### config.mk
export PLATFORM = asap7
export DESIGN_NAME = lcd_char_buffer
export DESIGN_NICKNAME = d
export VERILOG_FILES = /design/src/rtl/lcd_pkg.sv /design/src/rtl/lcd_char_buffer.sv
export SDC_FILE = /design/constraint.sdc
export NUM_CORES = 1
export LEC_CHECK = 0
export BUFFER_PORTS_ARGS = -buffer_cell BUFx2_ASAP7_75t_R
export CAP_MARGIN = 20
export CORE_UTILIZATION = 63
export CORNER = TC
export CTS_CLUSTER_DIAMETER = 8
export DETAILED_ROUTE_END_ITERATION = 7
export HOLD_SLACK_MARGIN = 8.0
export PLACE_DENSITY = 0.89
export SLEW_MARGIN = 20
export SYNTH_ARGS = -nofsm -noshare
export SYNTH_HDL_FRONTEND = slang
export SYNTH_SLANG_ARGS = --single-unit
### constraint.sdc
# times in ps, capacitances in fF
create_clock -name clk -period 1620 [get_ports clk]
set_input_delay 81 -clock clk [delete_from_list [all_inputs] [get_ports clk]]
set_output_delay 81 -clock clk [all_outputs]
set_load 2 [all_outputs]
### src/rtl/lcd_pkg.sv
// Shared sizes and FSM encoding for the LCD character buffer.
// No ports; imported by lcd_char_buffer.
package lcd_pkg;

    localparam int LCD_CHARS  = 32;
    localparam int LCD_POS_W  = 5;
    localparam int LCD_CHAR_W = 8;

    typedef enum logic [1:0] {
        ST_SCAN  = 2'd0,
        ST_OFFER = 2'd1,
        ST_CLEAR = 2'd2
    } lcd_state_e;

endpackage

### src/rtl/lcd_char_buffer.sv
// 2x16 LCD character store with dirty tracking; a scan pointer offers
// changed characters one at a time to an LCD driver over valid/ready.
// Ports: clk, sysrst (async, active-high), update/position/char_in (write),
//   char_valid/char_ready/char_pos/char_code (offer), busy.
// Build option LCD_BUF_CLEAR_EN adds input clear and a 32-cycle clear walk.
module lcd_char_buffer
    import lcd_pkg::*;
#(
    parameter logic [LCD_CHAR_W-1:0] CLR_CHAR = 8'h20
) (
    input  logic                  clk,
    input  logic                  sysrst,
    input  logic                  update,
    input  logic [LCD_POS_W-1:0]  position,
    input  logic [LCD_CHAR_W-1:0] char_in,
`ifdef LCD_BUF_CLEAR_EN
    input  logic                  clear,
`endif
    output logic                  char_valid,
    input  logic                  char_ready,
    output logic [LCD_POS_W-1:0]  char_pos,
    output logic [LCD_CHAR_W-1:0] char_code,
    output logic                  busy
);

    localparam logic [LCD_POS_W-1:0] LAST_POS = LCD_POS_W'(LCD_CHARS - 1);

    lcd_state_e                state_q, state_d;
    logic [LCD_POS_W-1:0]      ptr_q, ptr_d;
    logic                      valid_q, valid_d;
    logic [LCD_POS_W-1:0]      pos_q, pos_d;
    logic [LCD_CHAR_W-1:0]     code_q, code_d;
    logic [LCD_CHARS-1:0]      dirty_q, dirty_d;
    logic [LCD_CHAR_W-1:0]     store_q [LCD_CHARS];
    logic [LCD_CHAR_W-1:0]     store_d [LCD_CHARS];
    logic                      wr_en;
`ifdef LCD_BUF_CLEAR_EN
    logic                      pend_q, pend_d;
`endif

    always_comb begin
        state_d = state_q;
        ptr_d   = ptr_q;
        valid_d = valid_q;
        pos_d   = pos_q;
        code_d  = code_q;
        dirty_d = dirty_q;
        store_d = store_q;
        wr_en   = update;
`ifdef LCD_BUF_CLEAR_EN
        pend_d  = pend_q;
`endif
        unique case (state_q)
            ST_SCAN: begin
`ifdef LCD_BUF_CLEAR_EN
                if (clear) begin
                    state_d = ST_CLEAR;
                    ptr_d   = '0;
                end else
`endif
                if (dirty_q[ptr_q]) begin
                    // Latch the pre-edge code; a same-edge write to this
                    // entry re-sets dirty below so it is offered again.
                    pos_d          = ptr_q;
                    code_d         = store_q[ptr_q];
                    dirty_d[ptr_q] = 1'b0;
                    valid_d        = 1'b1;
                    state_d        = ST_OFFER;
                end else begin
                    ptr_d = ptr_q + 1'b1;
                end
            end
            ST_OFFER: begin
`ifdef LCD_BUF_CLEAR_EN
                if (clear) pend_d = 1'b1;
`endif
                if (char_ready) begin
                    valid_d = 1'b0;
                    ptr_d   = ptr_q + 1'b1;
                    state_d = ST_SCAN;
`ifdef LCD_BUF_CLEAR_EN
                    if (pend_q || clear) begin
                        state_d = ST_CLEAR;
                        ptr_d   = '0;
                        pend_d  = 1'b0;
                    end
`endif
                end
            end
`ifdef LCD_BUF_CLEAR_EN
            ST_CLEAR: begin
                // Pointer doubles as the clear index; wrapping 31->0
                // leaves it at 0 for the repaint scan.
                wr_en          = 1'b0;
                store_d[ptr_q] = CLR_CHAR;
                dirty_d[ptr_q] = 1'b1;
                ptr_d          = ptr_q + 1'b1;
                if (ptr_q == LAST_POS) state_d = ST_SCAN;
            end
`endif
            default: begin
                state_d = ST_SCAN;
            end
        endcase
        if (wr_en) begin
            store_d[position] = char_in;
            dirty_d[position] = 1'b1;
        end
    end

    always_ff @(posedge clk or posedge sysrst) begin
        if (sysrst) begin
            state_q <= ST_SCAN;
            ptr_q   <= '0;
            valid_q <= 1'b0;
            pos_q   <= '0;
            code_q  <= '0;
            dirty_q <= '1;
            for (int i = 0; i < LCD_CHARS; i++) store_q[i] <= CLR_CHAR;
`ifdef LCD_BUF_CLEAR_EN
            pend_q  <= 1'b0;
`endif
        end else begin
            state_q <= state_d;
            ptr_q   <= ptr_d;
            valid_q <= valid_d;
            pos_q   <= pos_d;
            code_q  <= code_d;
            dirty_q <= dirty_d;
            for (int i = 0; i < LCD_CHARS; i++) store_q[i] <= store_d[i];
`ifdef LCD_BUF_CLEAR_EN
            pend_q  <= pend_d;
`endif
        end
    end

    assign char_valid = valid_q;
    assign char_pos   = pos_q;
    assign char_code  = code_q;
    assign busy       = (|dirty_q) | (state_q != ST_SCAN);

endmodule
### asap7_excerpts/config.mk
# Excerpt of asap7/config.mk
# The design's config.mk overrides what is set with ?=.
export DONT_USE_CELLS          = *x1p*_ASAP7* *xp*_ASAP7*
export DONT_USE_CELLS          += SDF* ICG*
export IO_PLACER_H             ?= M4
export IO_PLACER_V             ?= M5
export PLACE_DENSITY ?= 0.60
export MIN_ROUTING_LAYER       ?= M2
export MIN_CLK_ROUTING_LAYER   ?= M4
export MAX_ROUTING_LAYER       ?= M7
### asap7_excerpts/tech.lef
# Excerpt of asap7/lef/asap7_tech_1x_201209.lef
LAYER M2
  TYPE ROUTING ;
  DIRECTION HORIZONTAL ;
  WIDTH 0.018 ;
  PITCH 0.045 0.036 ;
END M2
LAYER M3
  TYPE ROUTING ;
  DIRECTION VERTICAL ;
  PITCH 0.036 ;
  WIDTH 0.018 ;
END M3
LAYER M4
  TYPE ROUTING ;
  DIRECTION HORIZONTAL ;
  PITCH 0.048 ;
  WIDTH 0.024 ;
END M4
LAYER M5
  TYPE ROUTING ;
  DIRECTION VERTICAL ;
  PITCH 0.048 ;
  WIDTH 0.024 ;
END M5
LAYER M6
  TYPE ROUTING ;
  DIRECTION HORIZONTAL ;
  PITCH 0.064 ;
  WIDTH 0.032 ;
END M6
LAYER M7
  TYPE ROUTING ;
  DIRECTION VERTICAL ;
  PITCH 0.064 ;
  WIDTH 0.032 ;
  TYPE ROUTING ;
  DIRECTION VERTICAL ;
END M7
# Excerpt of asap7/lef/asap7sc7p5t_28_R_1x_220121a.lef
SITE asap7sc7p5t
  CLASS CORE ;
  SIZE 0.054 BY 0.270 ;
END asap7sc7p5t
### asap7_excerpts/setRC.tcl
# Excerpt of asap7/setRC.tcl
# Resistance in kohm and capacitance in fF, per um of wire. Final timing uses extracted values instead.
set_layer_rc -layer M2 -resistance 4.62311E-02 -capacitance 1.84542E-01
set_layer_rc -layer M3 -resistance 3.63251E-02 -capacitance 1.53955E-01
set_layer_rc -layer M4 -resistance 2.03083E-02 -capacitance 1.89434E-01
set_layer_rc -layer M5 -resistance 1.93005E-02 -capacitance 1.71593E-01
set_layer_rc -layer M6 -resistance 1.18619E-02 -capacitance 1.76146E-01
set_layer_rc -layer M7 -resistance 1.25311E-02 -capacitance 1.47030E-01
set_wire_rc -signal -resistance 3.23151E-02 -capacitance 1.73323E-01
set_wire_rc -clock -resistance 5.13971E-02 -capacitance 1.44549E-01
### asap7_excerpts/cells.lib
/* Parts of the Liberty data used for synthesis and timing (excerpt, values as in the source).
   Cells: for some kinds of gate, the type with the most instances after synthesis (run 1). Some
   cells of the worst setup path after layout (run 1) are included. Some of that path's arcs have
   their delay table, in full. Further tables are examples, with their first few index points only.
   All files have the units and conditions of the first. Other cells, attributes and tables are
   omitted. */
/* asap7/lib/NLDM/asap7sc7p5t_OA_RVT_TT_nldm_211120.lib.gz */
library (asap7sc7p5t_OA_RVT_TT_nldm_211120) {
  delay_model : table_lookup;
  capacitive_load_unit (1,ff);
  leakage_power_unit : "1pW";
  time_unit : "1ps";
  voltage_unit : "1V";
  nom_temperature : 25;
  nom_voltage : 0.7;
  operating_conditions (PVT_0P7V_25C) {
    process : 1;
    temperature : 25;
    voltage : 0.7;
  }
  lu_table_template (delay_template_7x7_x1) {
    variable_1 : input_net_transition;
    variable_2 : total_output_net_capacitance;
  }
  power_lut_template (power_template_7x7_x1) {
    variable_1 : input_transition_time;
    variable_2 : total_output_net_capacitance;
  }
  cell (OA21x2_ASAP7_75t_R) {
    area : 0.10206;
    leakage_power () {
      value : 177.822;
    }
    pin (Y) {
      direction : output;
      function : "(A1 * B) + (A2 * B)";
      timing () {
        related_pin : "A2";
        timing_sense : positive_unate;
        timing_type : combinational;
        cell_fall (delay_template_7x7_x1) {
          index_1 ("5, 10, 20, 40, 80, 160, 320");
          index_2 ("1.44, 2.88, 5.76, 11.52, 23.04, 46.08, 92.16");
          values ( \
            "23.7496, 27.2029, 32.9431, 43.0255, 62.0723, 99.6304, 174.522", \
            "25.1128, 28.5773, 34.3032, 44.415, 63.4473, 101.005, 175.893", \
            "28.2634, 31.7266, 37.4671, 47.5623, 66.6215, 104.268, 179.098", \
            "34.282, 37.7652, 43.53, 53.5663, 72.6427, 110.264, 185.039", \
            "42.9291, 46.6267, 52.5942, 62.9456, 82.053, 119.585, 194.456", \
            "55.0393, 59.0121, 65.3016, 75.7632, 95.0174, 132.842, 207.39", \
            "71.4792, 75.9554, 82.7653, 93.5677, 112.82, 150.28, 225.441" \
          );
        }
      }
      internal_power () {
        related_pin : "B";
        when : "(!A1 * A2)";
        rise_power (power_template_7x7_x1) {
          index_1 ("5, 10");
          index_2 ("1.44, 2.88");
          values ( \
            "0.171632, 0.179926", \
            "0.167973, 0.176017" \
          );
        }
      }
    }
    pin (A1) {
      direction : input;
      capacitance : 0.554684;
    }
    pin (A2) {
      direction : input;
      capacitance : 0.584891;
    }
    pin (B) {
      direction : input;
      capacitance : 0.572654;
    }
  }
}
/* asap7/lib/NLDM/asap7sc7p5t_SEQ_RVT_TT_nldm_220123.lib */
library (asap7sc7p5t_SEQ_RVT_TT_nldm_220123) {
  lu_table_template (delay_template_7x7) {
    variable_1 : input_net_transition;
    variable_2 : total_output_net_capacitance;
  }
  power_lut_template (passive_power_template_7x1) {
    variable_1 : input_transition_time;
  }
  cell (DFFASRHQNx1_ASAP7_75t_R) {
    area : 0.37908;
    leakage_power () {
      value : 288.555;
    }
    pin (QN) {
      direction : output;
      function : "IQN";
      timing () {
        related_pin : "CLK";
        timing_sense : non_unate;
        timing_type : rising_edge;
        cell_rise (delay_template_7x7) {
          index_1 ("5, 10, 20, 40, 80, 160, 320");
          index_2 ("0.72, 1.44, 2.88, 5.76, 11.52, 23.04, 46.08");
          values ( \
            "51.286, 56.4726, 65.0016, 79.1087, 103.387, 149.391, 240.437", \
            "53.0107, 58.1956, 66.7304, 80.8384, 105.117, 151.12, 242.151", \
            "56.3661, 61.5683, 70.0939, 84.197, 108.496, 154.343, 245.679", \
            "61.9452, 67.1315, 75.668, 89.7751, 114.05, 160.054, 251.087", \
            "69.8395, 75.034, 83.5705, 97.6775, 121.97, 167.944, 259.157", \
            "80.5917, 85.7686, 94.3048, 108.414, 132.658, 178.637, 269.669", \
            "94.6007, 99.7828, 108.309, 122.414, 146.703, 192.672, 283.54" \
          );
        }
      }
    }
    pin (CLK) {
      direction : input;
      capacitance : 0.462899;
      internal_power () {
        when : "(!D * !RESETN * !SETN * !QN)";
        rise_power (passive_power_template_7x1) {
          index_1 ("5, 10, 20");
          values ( \
            "0.267014, 0.264108, 0.259228" \
          );
        }
      }
    }
    pin (D) {
      direction : input;
      capacitance : 0.561679;
    }
    pin (RESETN) {
      direction : input;
      capacitance : 0.73979;
    }
    pin (SETN) {
      direction : input;
      capacitance : 1.07945;
    }
    ff (IQN,IQNN) {
      clear : "!SETN";
      clocked_on : "CLK";
      next_state : "!D";
      preset : "!RESETN";
    }
  }
}
/* asap7/lib/NLDM/asap7sc7p5t_SIMPLE_RVT_TT_nldm_211120.lib.gz */
library (asap7sc7p5t_SIMPLE_RVT_TT_nldm_211120) {
  cell (NAND2x1_ASAP7_75t_R) {
    area : 0.08748;
    leakage_power () {
      value : 91.2355;
    }
    pin (Y) {
      direction : output;
      function : "(!A) + (!B)";
    }
    pin (A) {
      direction : input;
      capacitance : 0.990183;
    }
    pin (B) {
      direction : input;
      capacitance : 0.990331;
    }
  }
}
Use of the excerpt's cells after synthesis (run 1)
Instances and area: NAND2x1 (count 355, total area 31.055 um2); OA21x2 (count 342, total area 34.905 um2); DFFASRHQNx1 (count 307, total area 116.378 um2); types not in the excerpt (21) (count 678, total area 55.346 um2); total (count 1682, total area 237.683 um2).

Slew, load and delay along the final worst setup path (run 1)
Loads are pin plus wire capacitance. Wire resistance can move a delay away from a plain table lookup.

Path kind: flip-flop to flip-flop. Launch clock arrival: 96.1 ps.

Arcs: DFFASRHQNx1 (arc CLK to QN, transitions rise to rise, input wire delay 0.0 ps, input slew 16.0 ps, fanout 2, load 2.44 fF, arc delay 66.1 ps, output arrival 162.2 ps); BUFx6f (arc A to Y, transitions rise to rise, input wire delay 0.1 ps, input slew 35.8 ps, fanout 32, load 28.33 fF, arc delay 36.5 ps, output arrival 198.8 ps); BUFx24 (arc A to Y, transitions rise to rise, input wire delay 7.2 ps, input slew 55.6 ps, fanout 71, load 64.25 fF, arc delay 39.6 ps, output arrival 245.6 ps); BUFx24 (arc A to Y, transitions rise to rise, input wire delay 30.5 ps, input slew 102.3 ps, fanout 64, load 56.13 fF, arc delay 50.1 ps, output arrival 326.2 ps); NAND2x1 (arc A to Y, transitions rise to fall, input wire delay 9.4 ps, input slew 50.5 ps, fanout 1, load 0.45 fF, arc delay 12.7 ps, output arrival 348.2 ps); OA211x2 (arc B to Y, transitions fall to fall, input wire delay 0.0 ps, input slew 12.1 ps, fanout 1, load 0.59 fF, arc delay 35.1 ps, output arrival 383.4 ps); OA21x2 (arc A1 to Y, transitions fall to fall, input wire delay 0.0 ps, input slew 18.4 ps, fanout 1, load 0.92 fF, arc delay 25.9 ps, output arrival 409.4 ps); OR4x1 (arc D to Y, transitions fall to fall, input wire delay 0.1 ps, input slew 10.2 ps, fanout 2, load 1.98 fF, arc delay 44.1 ps, output arrival 453.6 ps); OA21x2 (arc A2 to Y, transitions fall to fall, input wire delay 0.2 ps, input slew 23.5 ps, fanout 23, load 18.26 fF, arc delay 56.7 ps, output arrival 510.5 ps); OR4x1 (arc C to Y, transitions fall to fall, input wire delay 3.7 ps, input slew 74.8 ps, fanout 1, load 0.93 fF, arc delay 49.3 ps, output arrival 563.6 ps); XNOR2x2 (arc B to Y, transitions fall to rise, input wire delay 0.1 ps, input slew 17.9 ps, fanout 1, load 0.69 fF, arc delay 30.4 ps, output arrival 594.0 ps).

Data arrival time: 594.0 ps. Data required time: 1697.6 ps. Setup slack: 1103.5 ps.

==> flow_summary.ini, run 1 <==
[setup_path]
worstPathArrival_ps = 594
path_class = reg -> reg
critPathMaxFanout = 71
crit_path_end_kind = register
cp.required_ps = 1698
start_kind = register
rr_worst_depth = 10

[place]
io_buffers = 31
dp_hpwl_um = 3090
place_area_um2 = 248
dp_slack_ps = 1137
place.gp.congestion = 0.603

[final_layout]
syn_to_final_growth_pct = 9.21
layout-drive-gt1-share_pct = 30.7
diodes = 0
final_common_cell = NAND2x1
final_area_um2 = 260
final_cell_mix = NAND2x1 (355), OA21x2 (342), DFFASRHQNx1 (307), TIEHIx1 (307), INVx1 (170)
fillerInstances = 1762
fin_nets = 1950

[flow_run]
drv_cap = 0

[timing]
max_slew_margin_pct = 24.0
rsz0062_at_grt = false
timing.final.crit_share_pct = 31.9
drv_slew = 0
tns_ps = 0
fin_crit_ps = 516
setup_viol = 0
worst_slack_ps = 1104
tightest_slew_ps = 243
finalHoldViolations = 0
max_freq_mhz = 1940
final.setup_skew_ps = 8.31

[cts]
clk_pin_slew_worst_paths_ps = 16
cts_made_buffers = 37
clkSinkCount = 307
clk_latency_ps = 98
clockBufferDepth = 3
htreeDepth = 2
holdBufCountCts = 0
postCtsSetupBuffers = 0
post_cts_resized = 0
cts-root-buf = BUFx4
cts_tree = done

[floorplanning]
die_h_um = 21.4
rows = 71
core-area_um2 = 372
fp.dieArea_um2 = 459
die_w_um = 21.4
num_io_pins = 32
start_util_pct = 64.0

[global_routing]
grt_max_degree = 166
grt_pass1_vias = 14715
grt_overflow = 0
grt_first_pass_wirelength_um = 7860
track_usage_pct = 13.2

[route]
dr.first_iter.drc_count = 576
drc_errors = 0
drt_first_pass_iters = 4
vias_per_cell = 8.06
wl_m4_um = 988
totalWireLength_um = 5050
antenna_left = 0
m2Wirelength_um = 1550
dr_wl_m3_um = 2400
num_vias = 16890
wire_per_inst_um = 2.41

[yosys]
synth-simple-area-share_pct = 15.9
syn_area_um2 = 238
synth-xor-area-share_pct = 0.356
yosys.area_share.adder_pct = 0
synth.avg_cell_area_um2 = 0.141
synthCells = 1682
yosysWarnings = 1
yosysUniqueCellTypes = 24
ys_ff_latch = 307
synth-compound-area-share_pct = 27.1
synth_comb_area_leader = compound AO/OA/AOI/OAI gates
ys_seq_area_share_pct = 49.0

[power_and_ir_drop]
internal_power_w = 0.000612
p_seq_share_pct = 35.8
comb_power_share_pct = 45.0
p_clk_share_pct = 19.2
total_leakage_power_nw = 174
vdd_drop_max_v = 0.00157
p_sw_w = 0.000321
switching_share_pct = 34.4
power_density_nw_per_um2 = 3600

[hold_path]
hold_path_class = in -> async

[run_status]
status = finished, final reports clean
==> worst paths after layout <==
check | from | end | slack (ps)
worst max-delay path | ptr_q[1] | ptr_q[2] | 1104
worst max register to register | ptr_q[1] | ptr_q[2] | 1104
worst min-delay path | sysrst | store_q[126] | 7
min in group clk | char_ready | char_valid | 37
max in group asynchronous | sysrst | store_q[253] | 1317
worst min register to register | store_q[232] | store_q[232] | 71
==> Yosys cell counts (all sizes together) <==
master / instances / share of area [%]
NAND2: 355 / 13
OA21: 342 / 15
DFFASRHQN: 307 / 49
INV: 172 / 3.2
AO21: 144 / 5.3
OA211: 144 / 7.1
BUF: 140 / 4.5
OR4: 21 / 0.90
AND3: 20 / 0.74
OR3: 10 / 0.37
AND4: 8 / 0.34
XNOR2: 5 / 0.36
AND2: 3 / 0.11
NOR2: 3 / 0.11
OR5: 3 / 0.15
AND5: 2 / 0.098
OAI21: 1 / 0.049
OR2: 1 / 0.037
TIEHI: 1 / 0.018
==> layer usage <==
metal  vias up  global-route usage [%]  share of wire, %
M6           0                       0                 0
M7           -                       0                 0
M3        1743                    25.5                48
M5           0                    2.11               2.0
M2        9227                    33.8                31
M4          98                    4.02                20
M1        5822                       -                 -
==> cell families (layout without fill, tap and decap cells) <==
group	after synthesis	after routing
AND/OR/NAND/NOR	426	426
XOR/XNOR	5	5
other	1	307
buffers and inverters	312	278
AO/OA/AOI/OAI	631	631
flip-flops	307	307
==> state kept, by name, indices dropped and copies added, names as in the netlist <==
name and flops:
store_q 256, dirty_q 32, char_code 8, char_pos 5, ptr_q 5, char_valid 1
==> final cells by class <==
cell class	instances	area [µm²]	area share [%]
multi-input combinational	1062	103	39.7
clock buffer	59	8.86	3.41
tie	307	13.4	5.17
clock inverter	1	0.0729	0.0281
sequential	307	116	44.8
tap	142	4.14	1.60
inverter	172	7.58	2.92
timing repair buffer	46	6.02	2.32
==> critical path: stages (launching register included) <==
cell,delay (ps)
DFFASRHQNx1,66
BUFx6f,37
BUFx24,40
BUFx24,50
NAND2x1,13
OA211x2,35
OA21x2,26
OR4x1,44
OA21x2,57
OR4x1,49
XNOR2x2,30
==> power groups by stage <==
| stage | clock, W | combinational, W | sequential [W] |
|---|---|---|---|
| floorplan | 0 | 0.000373 | 0.000334 |
| global placement | 0 | 0.000394 | 0.000337 |
| detailed placement | 0 | 0.000400 | 0.000338 |
| CTS | 0.000179 | 0.000402 | 0.000334 |
| global route | 0.000187 | 0.000435 | 0.000337 |
| finish | 0.000179 | 0.000420 | 0.000334 |
==> through the flow <==
stage          total power, W  cells  util [%]  hold slack, ps
6_report             0.000933   2096      69.8            6.95
4_1_cts              0.000914   2089      69.1            20.8
3_5_place_dp         0.000738   2029      66.7            70.7
3_3_place_gp         0.000731   2029      66.7            70.7
5_1_grt              0.000958   2096      69.8            11.1
2_1_floorplan        0.000708   1988         -            68.2
Power figures use the tool's default switching activity.
==> run 2, diff against run 1 <==
- ABC_AREA: default -> 1
- clock period: 1620 -> 540 ps (I/O delays scaled with it)
==> run 2 against run 1 <==
Core utilization up 1.0 points; clock power grew to 3.1 times the previous value; via count down 1.1%; flip-flop and latch count is the same; worst hold slack better by 5.2 ps; clock-buffer cell count decreased by 1; clock skew decreased by 0.58 ps; final area is 1.8% higher; global-route usage up 0.85 points; critical path depth unchanged.
==> flow_summary.ini, run 2 <==
[run_status]
status = finished, final reports clean

[setup_path]
path_class = reg -> reg
cp.required_ps = 620
start_kind = register
critPathMaxFanout = 33
crit_path_end_kind = register
worstPathArrival_ps = 515
rr_worst_depth = 10

[yosys]
post-synth-top-count-cell = DFFASRHQNx1
synthCells = 1680
yosys-top-cells-area = DFFASRHQNx1 (49%), NAND2x1 (8.8%), NOR2x1 (7.5%)
syn_area_um2 = 239
async_reset_ff_share_pct = 100
synth_top_area_share_pct = 48.6
ys_seq_area_share_pct = 48.6
yosysTopAreaCell = DFFASRHQNx1
synth.avg_cell_area_um2 = 0.143
yosysUniqueCellTypes = 28
yosys-top-cells-count = DFFASRHQNx1 (307), NAND2x1 (242), INVx1 (209)
synth_ff_type = DFFASRHQNx1
ys_ff_latch = 307
yosysWarnings = 1

[timing]
tns_ps = 0
max_slew_margin_pct = 13.7
fin_crit_ps = 435
tightest_slew_ps = 276
hold_ws_ps = 12.2
final.setup_skew_ps = 7.74
timing.final.crit_share_pct = 80.6
finalHoldViolations = 0
max_freq_mhz = 2300
rsz0062_at_grt = false
drv_slew = 0
setup_viol = 0

[floorplanning]
start_util_pct = 64.3
num_io_pins = 32
rows = 71
die_h_um = 21.5
fp.dieArea_um2 = 462
die_w_um = 21.5
core-area_um2 = 373

[route]
drt_first_pass_iters = 4
m2Wirelength_um = 1560
vias_per_cell = 7.71
dr_wl_m3_um = 2650
drc_errors = 0
totalWireLength_um = 5300
wl_m4_um = 989
wire_per_inst_um = 2.45
num_vias = 16700
antenna_left = 0
dr.first_iter.drc_count = 413

[power_and_ir_drop]
vdd_drop_max_v = 0.00460
power_density_nw_per_um2 = 9560
total_leakage_power_nw = 170

[cts]
clk_latency_ps = 101
clkSinkCount = 307
clk_pin_slew_worst_paths_ps = 14
htreeDepth = 2
cts_tree = done
cts-root-buf = BUFx4
post_cts_resized = 0
clockBufferDepth = 3
cts_made_buffers = 37

[global_routing]
grt_pass1_vias = 14674
track_usage_pct = 14.1
grt_first_pass_wirelength_um = 8170
grt_overflow = 0
grt_max_degree = 100

[hold_path]
hold_path_class = in -> reg
hold_depth = 6

[final_layout]
fillerInstances = 1782
layout-drive-gt1-share_pct = 13.9
top_register = store_q
multi_input_area_um2 = 104
fin_nets = 2020
syn_to_final_growth_pct = 10.3
largest_reg_flops = 256
finalNonFillerCells = 2166
diodes = 0
final_cell_mix = DFFASRHQNx1 (307), TIEHIx1 (307), NAND2x1 (242)
seq_area_um2 = 116

[place]
io_buffers = 31
place.gp.congestion = 0.605
dp.cells = 2070
dp_hpwl_um = 3470

[flow_run]
drv_cap = 0
## run 2: cell types whose count changed in the layout (fill, tap and decap cells not counted), sizes merged, moves of 74 or more
cell	delta
NAND2	-113
OA21	-233
OA211	-144
AO22	+74
NOR2	+203
OAI21	+105
## run 2: kinds of logic (layout without fill, tap and decap cells)
logic type | Yosys count | in the layout | synth area share (%)
other | 1 | 307 | 0.0183
AOI/OAI and AO/OA | 544 | 544 | 24.7
xor gates and xnor gates | 2 | 2 | 0.134
DFF | 307 | 307 | 48.6
buffers and inverters | 329 | 367 | 8.06
and+or+nand+nor | 497 | 497 | 18.5
## run 2: worst max-delay path, stage by stage (launching register included)
cell         delay (ps)
DFFASRHQNx1          88
BUFx6f               45
NOR2x1               35
OAI21x1              21
AOI21x1              16
NOR2x1               14
NAND2x1              12
OAI21x1              73
BUFx6f               51
NAND3x1              16
NAND2x1              13
## run 2: layout make-up
cell class / count / share of cell area [%]
Tap cell: 142 / 1.57
Clock buffer: 58 / 3.39
Clock inverter: 2 / 0.0607
Tie cell: 307 / 5.08
Inverter: 220 / 3.79
Sequential cell: 307 / 44.1
Multi-Input combinational cell: 1043 / 39.3
Timing Repair Buffer: 87 / 2.79
## run 2: layer usage
| metal | vias up | part of all wire [%] | global-route usage [%] |
|---|---|---|---|
| M7 | - | 0 | 0 |
| M6 | 0 | 0 | 0 |
| M5 | 0 | 1.9 | 2.15 |
| M4 | 106 | 19 | 3.89 |
| M3 | 1608 | 50 | 28.7 |
| M2 | 9197 | 29 | 34.4 |
| M1 | 5789 | - | - |
## run 2: what timing repair did
item                                    4_1_cts  5_1_grt
endpoints found under the setup margin        0        0
endpoints found under the hold margin       176       17
hold buffers                                 30        4
setup buffers                                 0        0
## run 2: worst paths after layout
kind / from / endpoint / slack (ps)
max in group asynchronous: sysrst / store_q[109] / 359
worst min register to register: store_q[236] / store_q[236] / 69
worst min-delay path: char_ready / ptr_q[4] / 12
worst max-delay path: ptr_q[0] / ptr_q[1] / 105
min in group asynchronous: sysrst / ptr_q[1] / 22
worst max register to register: ptr_q[0] / ptr_q[1] / 105
## run 2: metrics by stage
step	total power (W)	util [%]	instance area, µm²	setup slack [ps]
global placement	0.00195	67.6	252	127
floorplan	0.00186	-	253	85.0
detailed placement	0.00196	67.6	252	121
global route	0.00260	70.9	264	98.5
CTS	0.00251	70.7	263	117
finish	0.00252	70.9	264	105
## run 2: where the power goes
group          switching [W]  leakage [nW]  internal, W
logic               0.000667           104     0.000406
registers           0.000114          54.2     0.000790
clock network       0.000235          12.1     0.000313
==> run 3, diff against run 2 <==
- clock period: 540 -> 409 ps (I/O delays scaled with it)
==> run 3 against run 2 <==
Non-clock buffer count rose by 15; critical path depth is the same; power grew 34%; sequential share of layout area is 0.34 points lower; die area did not move; via count grew 0.69%; sequential power increased by 34%; worst hold slack got worse by 2.3 ps; clock skew rose by 3.2 ps; worst setup slack got worse by 73 ps; clock-buffer cell count up 7; global-route usage is 0.37 points higher; largest power group unchanged.
==> flow_summary.ini, run 3 (synthesis results as in run 2) <==
[place]
io_buffers = 31
dp_hpwl_um = 3690
place.gp.congestion = 0.605
dp.cells = 2082

[floorplanning]
rows = 71
fp.dieArea_um2 = 462
num_io_pins = 32
core-area_um2 = 373
die_h_um = 21.5
die_w_um = 21.5
start_util_pct = 64.3

[timing]
finalHoldViolations = 0
setup_viol = 0
max_freq_mhz = 2650
max_slew_margin_pct = 31.8
tns_ps = 0
final.setup_skew_ps = 10.9
fin_crit_ps = 377
tightest_slew_ps = 218
drv_slew = 0
timing.final.crit_share_pct = 92.2
rsz0062_at_grt = false

[final_layout]
multi_input_area_um2 = 104
utilization_pct = 71.4
syn_to_final_growth_pct = 11.2
layout-drive-gt1-share_pct = 14.9
finalNonFillerCells = 2188
final_cell_mix = DFFASRHQNx1 (307), TIEHIx1 (307), NAND2x1 (242)
seq_area_um2 = 116
fillerInstances = 1738
fin_nets = 2035
diodes = 0
top_register = store_q
largest_reg_flops = 256

[cts]
htreeDepth = 2
post_cts_resized = 0
clk_pin_slew_worst_paths_ps = 16
cts_made_buffers = 37
clkSinkCount = 307
postCtsSetupBuffers = 0
holdBufCountCts = 38
cts_tree = done
clockBufferDepth = 3
cts-root-buf = BUFx4
clk_latency_ps = 101

[route]
wl_m4_um = 920
drt_first_pass_iters = 5
dr_wl_m3_um = 2800
drc_errors = 0
totalWireLength_um = 5440
dr.first_iter.drc_count = 505
wire_per_inst_um = 2.49
vias_per_cell = 7.69
antenna_left = 0
m2Wirelength_um = 1580
num_vias = 16815
top_layer_used = M6

[global_routing]
track_usage_pct = 14.4
grt_max_degree = 82
grt_pass1_vias = 15103
grt_overflow = 0
grt_first_pass_wirelength_um = 8420

[setup_path]
cp.required_ps = 503
max_stage_delay_ps = 101
cp_cell_sequence = INVx2 -> BUFx3 -> OAI21x1 -> AOI21x1 -> NOR2x1 -> NAND2x1 -> OAI21x1 -> BUFx6f -> NAND2x1 -> OAI21x1
critPathMaxFanout = 32
crit_path_end_kind = register
cp_slowest_cell = DFFASRHQNx1
worstPathArrival_ps = 471
crit_top_cell = OAI21x1
start_kind = register
path_class = reg -> reg

[power_and_ir_drop]
total_leakage_power_nw = 173
vdd_drop_max_v = 0.00673
power_density_nw_per_um2 = 12700

[hold_path]
hold_path_class = in -> async

[run_status]
status = finished, final reports clean

[flow_run]
drv_cap = 0
run 3: final cells by class:
cell class / count / area share [%]
repair buffers: 102 / 3.21
inverters: 220 / 3.76
clock buffers: 65 / 3.69
well taps: 142 / 1.56
multi-input cells: 1043 / 39.0
clock inverters: 2 / 0.0548
tie cells: 307 / 5.04
flip-flops and latches: 307 / 43.7
run 3: worst paths after layout:
kind                                    from      endpoint  slack, ps  cells after the start
worst max register to register      ptr_q[1]  char_code[3]         32                     10
worst max-delay path                ptr_q[1]  char_code[3]         32                     10
worst min-delay path                  sysrst  store_q[111]         10                      6
max in group asynchronous             sysrst  store_q[245]        267                      6
worst min register to register  store_q[168]  store_q[168]         69                      2
min in group clk                  char_in[5]   store_q[93]         20                      5
run 3: where the power goes:
part / internal (W) / leakage [nW] / switching, W
Combinational: 0.000546 / 105 / 0.000876
Clock: 0.000447 / 13.1 / 0.000316
Sequential: 0.00104 / 54.2 / 0.000163
Total: 0.00204 / 173 / 0.00136
run 3: routing by layer:
layer	track usage (%)	vias to the layer above
M4	3.87	106
M1	-	5826
M5	2.52	4
M7	0	-
M3	30.5	1635
M6	0	0
M2	33.9	9244
run 3: stage by stage:
stage | hold slack [ps] | total power, W | setup WS, ps | instance area (µm²)
2_1_floorplan | 31.1 | 0.00246 | 65.7 | 253
3_3_place_gp | 34.8 | 0.00259 | 46.4 | 253
3_5_place_dp | 34.5 | 0.00261 | 43.2 | 253
4_1_cts | 8.14 | 0.00337 | 39.5 | 266
5_1_grt | 8.13 | 0.00348 | 25.5 | 266
6_report | 9.91 | 0.00339 | 32.0 | 266
run 3: critical path: cells and delay by family (launching register included):
kind | cells | cell delay [ps]
buffers and inverters | 3 | 108
flip-flops | 1 | 101
AO/OA/AOI/OAI | 4 | 73
AND/OR/NAND/NOR | 3 | 66
